**config.mk**
```make
export PLATFORM = asap7
export DESIGN_NAME = fetch_ifid_stage
export DESIGN_NICKNAME = d
export VERILOG_FILES = /design/src/rtl/fetch_ifid_stage.sv
export SDC_FILE = /design/constraint.sdc
export NUM_CORES = 1
export LEC_CHECK = 0
export BUFFER_PORTS_ARGS = -buffer_cell BUFx4_ASAP7_75t_R
export CAP_MARGIN = 5
export CORE_MARGIN = 1.2
export CORE_UTILIZATION = 50
export CORNER = WC
export CTS_BUF_LIST = BUFx8_ASAP7_75t_R
export CTS_CLUSTER_SIZE = 8
export DETAILED_ROUTE_END_ITERATION = 10
export PLACE_DENSITY = 0.78
export REMOVE_ABC_BUFFERS = 1
export SYNTH_ARGS = -nofsm -noshare
export SYNTH_HDL_FRONTEND = slang
export SYNTH_SLANG_ARGS = --single-unit
```
**constraint.sdc**
```tcl
# times in ps, capacitances in fF
create_clock -name clk -period 980 [get_ports clk]
set_input_delay 98 -clock clk [delete_from_list [all_inputs] [get_ports clk]]
set_output_delay 98 -clock clk [all_outputs]
set_load 5 [all_outputs]
```
**src/rtl/fetch_ifid_stage.sv**
```systemverilog
// Instruction-fetch stage with the IF/ID pipeline register.
// Holds the PC, selects the next PC, and latches the fetched instruction with its PC+4.
module fetch_ifid_stage #(
    parameter logic [31:0] RESET_PC  = 32'h0000_0000,
    parameter logic [31:0] NOP_INSTR = 32'h0000_0000
) (
    input  logic        clk,
    input  logic        rst,
    output logic [31:0] imem_addr,
    input  logic [31:0] imem_rdata,
    input  logic        stall,
    input  logic        flush,
    input  logic        branch_taken,
    input  logic [31:0] branch_target,
    input  logic        jump,
    input  logic [25:0] jump_index,
    output logic [31:0] id_instr,
    output logic [31:0] id_pc4,
    output logic        id_valid,
    output logic [31:0] fetch_count
);

    logic [31:0] pc_q, pc_d;
    logic [31:0] idInstr_q, idInstr_d;
    logic [31:0] idPc4_q, idPc4_d;
    logic        idValid_q, idValid_d;
    logic [31:0] fetchCount_q, fetchCount_d;

    logic [31:0] pc4;
    logic [31:0] jumpTarget;
    logic [31:0] branchAligned;
    logic        redirect;

    assign pc4           = pc_q + 32'd4;
    assign jumpTarget    = {idPc4_q[31:28], jump_index, 2'b00};
    assign branchAligned = branch_target & ~32'h0000_0003;
    assign redirect      = branch_taken | jump;

    // A redirect squashes the wrong-path fetch and overrides a stall on the PC.
    always_comb begin
        pc_d         = pc_q;
        idInstr_d    = idInstr_q;
        idPc4_d      = idPc4_q;
        idValid_d    = idValid_q;
        fetchCount_d = fetchCount_q;

        if (branch_taken) begin
            pc_d = branchAligned;
        end else if (jump) begin
            pc_d = jumpTarget;
        end else if (!stall) begin
            pc_d = pc4;
        end

        if (flush || redirect) begin
            idInstr_d = NOP_INSTR;
            idPc4_d   = 32'd0;
            idValid_d = 1'b0;
        end else if (!stall) begin
            idInstr_d    = imem_rdata;
            idPc4_d      = pc4;
            idValid_d    = 1'b1;
            fetchCount_d = fetchCount_q + 32'd1;
        end
    end

    always_ff @(posedge clk) begin
        if (!rst) begin
            pc_q         <= RESET_PC;
            idInstr_q    <= NOP_INSTR;
            idPc4_q      <= 32'd0;
            idValid_q    <= 1'b0;
            fetchCount_q <= 32'd0;
        end else begin
            pc_q         <= pc_d;
            idInstr_q    <= idInstr_d;
            idPc4_q      <= idPc4_d;
            idValid_q    <= idValid_d;
            fetchCount_q <= fetchCount_d;
        end
    end

    assign imem_addr   = pc_q;
    assign id_instr    = idInstr_q;
    assign id_pc4      = idPc4_q;
    assign id_valid    = idValid_q;
    assign fetch_count = fetchCount_q;

endmodule

```
# After elaboration in Yosys (flattened, before gate mapping)
# Index checks and enable logic that the tools add are counted.
[word_totals]
word_cells = 20
romBits = 0
regBits = 129
n_memories = 0
input_bits = 96
ram_bits = 0
output_inout_bits = 129
latch_bits = 0
[classes]
shift = 0
bitwise_logic = 4
n_reduce_logical = 4
magnitude_cmp = 0
div_mod_pow = 0
n_eq_ne = 1
mul = 0
n_addsub = 2
n_mux = 3
[op_table]
columns = ["cell", "n"]
rows = [
  ["2-to-1 mux 32 bit", 3],
  ["adder 32 x 1 -> 32 bit (second input constant)", 1],
  ["adder 32 x 3 -> 32 bit (second input constant)", 1],
  ["inequality test 3 x 1 -> 1 bit (second input constant)", 1],
  ["NOT 1 bit", 3],
  ["OR reduction 3 bit", 1],
  ["AND reduction 2 bit", 1],
  ["OR reduction 2 bit", 1],
  ["logical OR 1 bit", 1],
  ["OR 1 bit", 1],
]

# Depth between registers and ports, before layout
# Gate-level depths: netlist of the first run.
[logic_depth]
ltp_word = 4
mapped_depth = 10
mapped_depth_nobuf = 6

# Worst setup path before layout of the first run
# OpenSTA, ideal clock, no wires.
[synth_timing]
kind = "input -> register"
from = "input stall"
to = "register fetchCount_q[30] (netlist: fetch_count[30])"
n_path_buf = 4
setup_slack_ps = 419.9
setup_time_ps = 27.3
arrival_ps = 532.8
required_time_ps = 952.7
path_stages = 10
cell_sequence = "BUFx6f OR5x1 BUFx3 OR3x2 OR3x1 BUFx6f OR4x1 OAI21x1 OA211x2 BUFx3"
[synth_between]
elab_chain_len = 2
[synth_lines]
columns = ["item", "line_no", "rtl"]
rows = [
  ["start, declared", "11", "input logic stall,"],
  ["NOT 1 bit (no source line)", "n/a", ""],
  ["AND reduction 2 bit (no source line)", "n/a", ""],
  ["end signal, assigned", "79", "fetchCount_q <= fetchCount_d;"],
  ["end, declared", "27", "logic [31:0] fetchCount_q, fetchCount_d;"],
]
# No other way between the ends.
# A chain may end at the register's enable or synchronous reset.

# Worst setup path after layout of the first run
[layout_timing]
from = "register pc_q[2] (netlist: imem_addr[2])"
to = "register pc_q[29] (netlist: imem_addr[29])"
[layout_between]
elab_chain_len = 4
[layout_lines]
columns = ["item", "line_no", "rtl"]
rows = [
  ["start, declared", "23", "logic [31:0] pc_q, pc_d;"],
  ["start signal, assigned", "75", "pc_q <= pc_d;"],
  ["adder 32 x 3 -> 32 bit", "34", "assign pc4 = pc_q + 32'd4;"],
  ["2-to-1 mux 32 bit", "51", "end else if (!stall) begin"],
  ["2-to-1 mux 32 bit", "49", "end else if (jump) begin"],
  ["2-to-1 mux 32 bit", "47", "if (branch_taken) begin"],
]
# No other way between the ends. The select of a mux whose other input is x is not followed.

==> metrics, run 1 <==
status=finished, final reports clean; data required time of the worst path=1065 ps; Post-Route WL=2.25 mm; drt drc=0; CTS Sinks=125; root buffer cell=BUFx8; routed vias=7380; chip height=16.4 um; Pre-Repair DR Iteration Count=4; core area=192 um^2; Crit path arrival time=693 ps; final-report max-slew violation count=0; first-pass GRT wire length=3.44 mm; wire per inst=2.06 um; post-cts resize count=0; most common cell after layout, fill and taps aside=BUFx4; Layout Nets=1070; Skew-Pair Late Insertion Delay=90 ps; period utilization=0.621; # setup viols final=0; DPL Wire Length=1.68 mm; global-route usage over all layers=0.101; WHS=54.8 ps; Vias/cell=6.78; crit-path max FO=13; Cells after Synth=836; Initial Util=0.511; post-synthesis cell type count=34; unrepaired setup endpoints after global routing=false; Yosys warning count=1; max-cap violations=0; setup_tns=0 ps; Reg2Reg Setup Slack=371 ps; number of H-tree levels=4; most frequent cells in the layout=218 x BUFx4, 141 x INVx1, 125 x DFFHQNx1; Reg clk slew, reported paths=22 ps; Min-Delay Path Class=input port to register; Leak=1760 nW; Area growth syn-to-layout=22.1%; grt ovf=0; critical path class=register to register; fin crit period=609 ps; power per cell area=2290 nW/um^2; initial drt markers=239; number of routed nets with antenna violations=0; peak supply drop=0.000849 V; CTS tree=built; Final Wtd Congestion=0.564; layout cell share with drive strength beyond 1=0.474; Yosys reg bits=125; antenna diode count=0; total CTS buffers=17; Mapped Area=98.1 um^2; Seq/Total Area, Yosys=0.371; Max clock buf depth=2; largest net degree at the start of global routing=70; # hold bufs at CTS=0; die width=16.4 um; die area=269 um^2; Worst Skew=6.25 ps; Max Clock Freq=1640 MHz; Layout fillers=1038; vias in the first global route=6975; IO Pins=225; slew margin rel.=0.247; std cell rows=51; Worst Tran Pin Value=241 ps; Worst setup SP type=register; PortBufs=218; Hold Fails Final Rpt=0; setup repair bufs after CTS=0; Mean Syn Cell Area=0.117 um^2; Setup crit end kind=register
-- power by group --
group          total, mW  internal (mW)  switching, mW  leakage [nW]
logic             0.0476         0.0245         0.0217          1360
registers          0.126          0.123        0.00313           325
clock network      0.101         0.0513         0.0496          75.2
total              0.275          0.199         0.0745          1760
-- kinds of logic after synthesis --
| family | count (synthesis) | synth area share |
|---|---|---|
| AND/OR/NAND/NOR | 250 | 0.229 |
| XOR/XNOR | 22 | 0.0361 |
| AO/OA/AOI/OAI | 189 | 0.216 |
| flip-flops | 125 | 0.371 |
| buffers and inverters | 249 | 0.147 |
| other | 1 | 0.000446 |
-- flip-flops by register name (all words and copies together) (netlist names) --
register	cells
id_pc4	30
id_instr	32
id_valid	1
fetch_count	32
imem_addr	30
-- layer usage --
| metal | vias up | track usage | wire length, um |
|---|---|---|---|
| M1 | 2971 | - | - |
| M2 | 3815 | 0.212 | 826 |
| M3 | 473 | 0.183 | 975 |
| M4 | 119 | 0.0625 | 316 |
| M5 | 2 | 0.0389 | 126 |
| M6 | 0 | 0 | 1 |
| M7 | - | 0 | 0 |
-- stage by stage --
| stage | util | instance area [um^2] | power (mW) | worst slack, ps | instances |
|---|---|---|---|---|---|
| global route | 0.624 | 120 | 0.282 | 360 | 1088 |
| floorplan | - | 90.0 | 0.157 | 421 | 732 |
| CTS | 0.624 | 120 | 0.276 | 374 | 1088 |
| finish | 0.624 | 120 | 0.275 | 371 | 1088 |
| global placement | 0.603 | 116 | 0.178 | 328 | 1057 |
| detailed placement | 0.603 | 116 | 0.178 | 321 | 1057 |
-- path summary, 6_finish.rpt --
path	start	end	cells past startpoint
hold / removal	branch_target[21]	imem_addr[21]	2
hold reg to reg	id_pc4[25]	id_pc4[25]	3
setup / recovery	imem_addr[2]	imem_addr[29]	6
setup reg to reg	imem_addr[2]	imem_addr[29]	6
-- Yosys cell counts --
cell type	number	area (um^2)
AO222x2	2	0.350
XNOR2x1	1	0.175
OA211x2	59	6.88
OR2x2	52	4.55
AO21x1	31	2.71
OA22x2	1	0.146
NOR3x1	1	0.160
OR5x1	7	0.816
AND4x1	1	0.102
NAND2x1	39	3.41
OA222x2	1	0.175
XOR2x2	1	0.160
BUFx3	4	0.350
OR3x2	2	0.204
INVx1	141	6.17
AND3x1	37	3.24
XNOR2x2	20	3.21
AO221x1	10	1.46
NOR2x1	33	2.89
OR4x1	16	1.63
AND2x2	29	2.54
OR3x1	33	2.89
OA31x2	1	0.219
AOI21x1	11	1.28
AO22x1	4	0.525
DFFHQNx1	125	36.5
TIELOx1	1	0.0437
INVx2	1	0.0583
OAI21x1	14	1.63
AOI211x1	1	0.175
AO32x1	10	1.17
BUFx2	98	7.14
OA21x2	44	4.49
BUFx6f	5	0.729
-- worst max-delay path, cell delays in order, from the launching register on --
cell	delay, ps
DFFHQNx1	115
OR5x1	118
OR3x1	104
OR3x2	108
OR4x1	65
OA211x2	55
OA21x2	37
-- cell type report --
cell class / count / area, um^2 / area share
Inverter: 142 / 6.24 / 0.0521
Sequential cell: 125 / 36.5 / 0.304
Clock buffer: 17 / 2.97 / 0.0248
Tap cell: 102 / 2.97 / 0.0248
Tie cell: 4 / 0.175 / 0.00146
Timing Repair Buffer: 223 / 22.6 / 0.189
Clock inverter: 14 / 1.20 / 0.00998
Multi-Input combinational cell: 461 / 47.2 / 0.394
(Power assumes the default switching activity.)
==> run 2: changes to the inputs <==
- clock period: 980 -> 620 ps (I/O delays scaled with it)
==> run 2 against run 1 <==
Net effect: sequential cell count did not move; register-to-register slack worse by 300 ps; sequential share of layout area is 0.38 points lower; utilization grew 0.79 points; global-route usage is 0.17 points higher; clock skew down 0.10 ps; final cell count is 0.83% higher; fmax increased by 12%; critical path type unchanged.
==> metrics, run 2 (synthesis results as in run 1) <==
status=finished, final reports clean (unchanged); first-pass GRT wire length=3.48 mm (was 3.44 mm); post-cts resize count=0 (unchanged); fin crit period=545 ps (was 609 ps); initial drt markers=137 (was 239); wire per inst=2.08 um (was 2.06 um); Critical Path Start=imem_addr[3] (was imem_addr[2]); Skew-Pair Late Insertion Delay=91 ps (was 90 ps); vias in the first global route=6937 (was 6975); WHS=17.6 ps (was 54.8 ps); CP cell instances=OR5x1 > OR3x1 > BUFx2 > OR4x1 > XNOR2x1 > OR3x1 > AO32x1 (was OR5x1 > OR3x1 > OR3x2 > OR4x1 > OA211x2 > OA21x2); most common cell after layout, fill and taps aside=BUFx4 (unchanged); crit path capture=imem_addr[20] (was imem_addr[29]); Register Area=36.5 um^2 (unchanged); multi-input logic area=47.2 um^2 (unchanged); IO Pins=225 (unchanged); root buffer cell=BUFx8 (unchanged); Area growth syn-to-layout=23.6% (was 22.1%); FF-to-FF End=imem_addr[20] (was imem_addr[29]); drt drc=0 (unchanged); Min-Delay Path Class=input port to register (unchanged); critical path class=register to register (unchanged); peak supply drop=0.00148 V (was 0.000849 V); Worst Tran Pin Value=225 ps (was 241 ps); R2R Path Start=imem_addr[3] (was imem_addr[2]); # setup viols final=0 (unchanged); setup repair bufs after CTS=0 (unchanged); crit-path max FO=9 (was 13); most frequent CP cell=OR3x1; Final Wtd Congestion=0.564 (about the same); routed vias=7531 (was 7380); Max Clock Freq=1830 MHz (was 1640 MHz); die width=16.4 um (unchanged); Initial Util=0.511 (unchanged); Hold Fails Final Rpt=0 (unchanged); Layout fillers=1088 (was 1038); period utilization=0.879 (was 0.621); Reg2Reg Setup Slack=75 ps (was 371 ps); final-report max-slew violation count=0 (unchanged); Reg clk slew, reported paths=24 ps (was 22 ps); Worst setup SP type=register (unchanged); Layout Nets=1078 (was 1070); antenna diode count=0 (unchanged); Pre-Repair DR Iteration Count=4 (unchanged); slowest stage cell on the critical path=OR5x1 (unchanged); Crit path arrival time=628 ps (was 693 ps); Buf/Inv on CP=1 (was 0); PortBufs=218 (unchanged); worst r2r path cells=7 (was 6); Worst Skew=6.15 ps (was 6.25 ps); total CTS buffers=17 (unchanged); core area=192 um^2 (unchanged); data required time of the worst path=703 ps (was 1065 ps); setup_tns=0 ps (unchanged); largest net degree at the start of global routing=56 (was 70); Setup crit end kind=register (unchanged); chip height=16.4 um (unchanged); CTS tree=built (unchanged); WP depth=7 (was 6); Vias/cell=6.87 (was 6.78); critical path's largest stage delay=106 ps (was 118 ps); layout cell share with drive strength beyond 1=0.479 (was 0.474); family with the most delay on the worst path=simple AND/OR/NAND/NOR gates (unchanged); most frequent cells in the layout=218 x BUFx4, 140 x INVx1, 125 x DFFHQNx1 (was 218 x BUFx4, 141 x INVx1, 125 x DFFHQNx1); number of routed nets with antenna violations=0 (unchanged); std cell rows=51 (unchanged); die area=269 um^2 (unchanged); CTS Sinks=125 (unchanged); grt ovf=0 (unchanged); Power Total=0.441 mW (was 0.275 mW); Max clock buf depth=2 (unchanged); max-cap violations=0 (unchanged); unrepaired setup endpoints after global routing=false (unchanged); Post-Route WL=2.28 mm (was 2.25 mm); number of H-tree levels=4 (unchanged); Leak=1780 nW (was 1760 nW); # hold bufs at CTS=0 (unchanged); global-route usage over all layers=0.102 (was 0.101); DPL Wire Length=1.74 mm (was 1.68 mm); slew margin rel.=0.295 (was 0.247); power per cell area=3630 nW/um^2 (was 2290 nW/um^2)
==> run 2: power breakdown <==
part | switching, mW | total (mW) | internal (mW)
sequential | 0.00462 | 0.199 | 0.194
clock | 0.0833 | 0.166 | 0.0829
combinational | 0.0350 | 0.0756 | 0.0392
==> run 2: layout make-up <==
type,instances,area share
multi-input combinational,461,0.389
sequential,125,0.300
timing repair buffer,231,0.192
inverter,142,0.0514
clock buffer,17,0.0245
tap,102,0.0245
clock inverter,15,0.0166
tie,4,0.00144
==> run 2: worst reg2reg max path: stages (launching register included) <==
cell      delay (ps)
DFFHQNx1         105
OR5x1            106
OR3x1             71
BUFx2             56
OR4x1             71
XNOR2x1           39
OR3x1             46
AO32x1            45
==> run 2: how the worst min path moves through the flow <==
stage,startpoint,end,depth (start not counted),slack (ps)
5_1_grt,branch_target[15],imem_addr[15],2,12
4_1_cts,branch_target[15],imem_addr[15],2,16
3_3_place_gp,id_pc4[25],id_pc4[25],3,97
6_report,branch_target[15],imem_addr[15],2,18
2_1_floorplan,rst,fetch_count[29],2,63
3_5_place_dp,id_pc4[25],id_pc4[25],3,99
==> run 2: through the flow <==
step / util / setup WS, ps / instances / area, um^2
2_1_floorplan: - / 61.3 / 732 / 90.0
3_3_place_gp: 0.606 / 85.1 / 1065 / 116
3_5_place_dp: 0.606 / 82.4 / 1065 / 116
4_1_cts: 0.632 / 75.9 / 1097 / 121
5_1_grt: 0.632 / 62.2 / 1097 / 121
6_report: 0.632 / 75.0 / 1097 / 121
==> run 2: metal layers <==
metal | share of wire | wire (um) | track usage
M2 | 0.35 | 802 | 0.218
M6 | 0 | 0 | 0
M7 | 0 | 0 | 0
M5 | 0.061 | 139 | 0.0439
M3 | 0.43 | 977 | 0.184
M4 | 0.16 | 359 | 0.0608
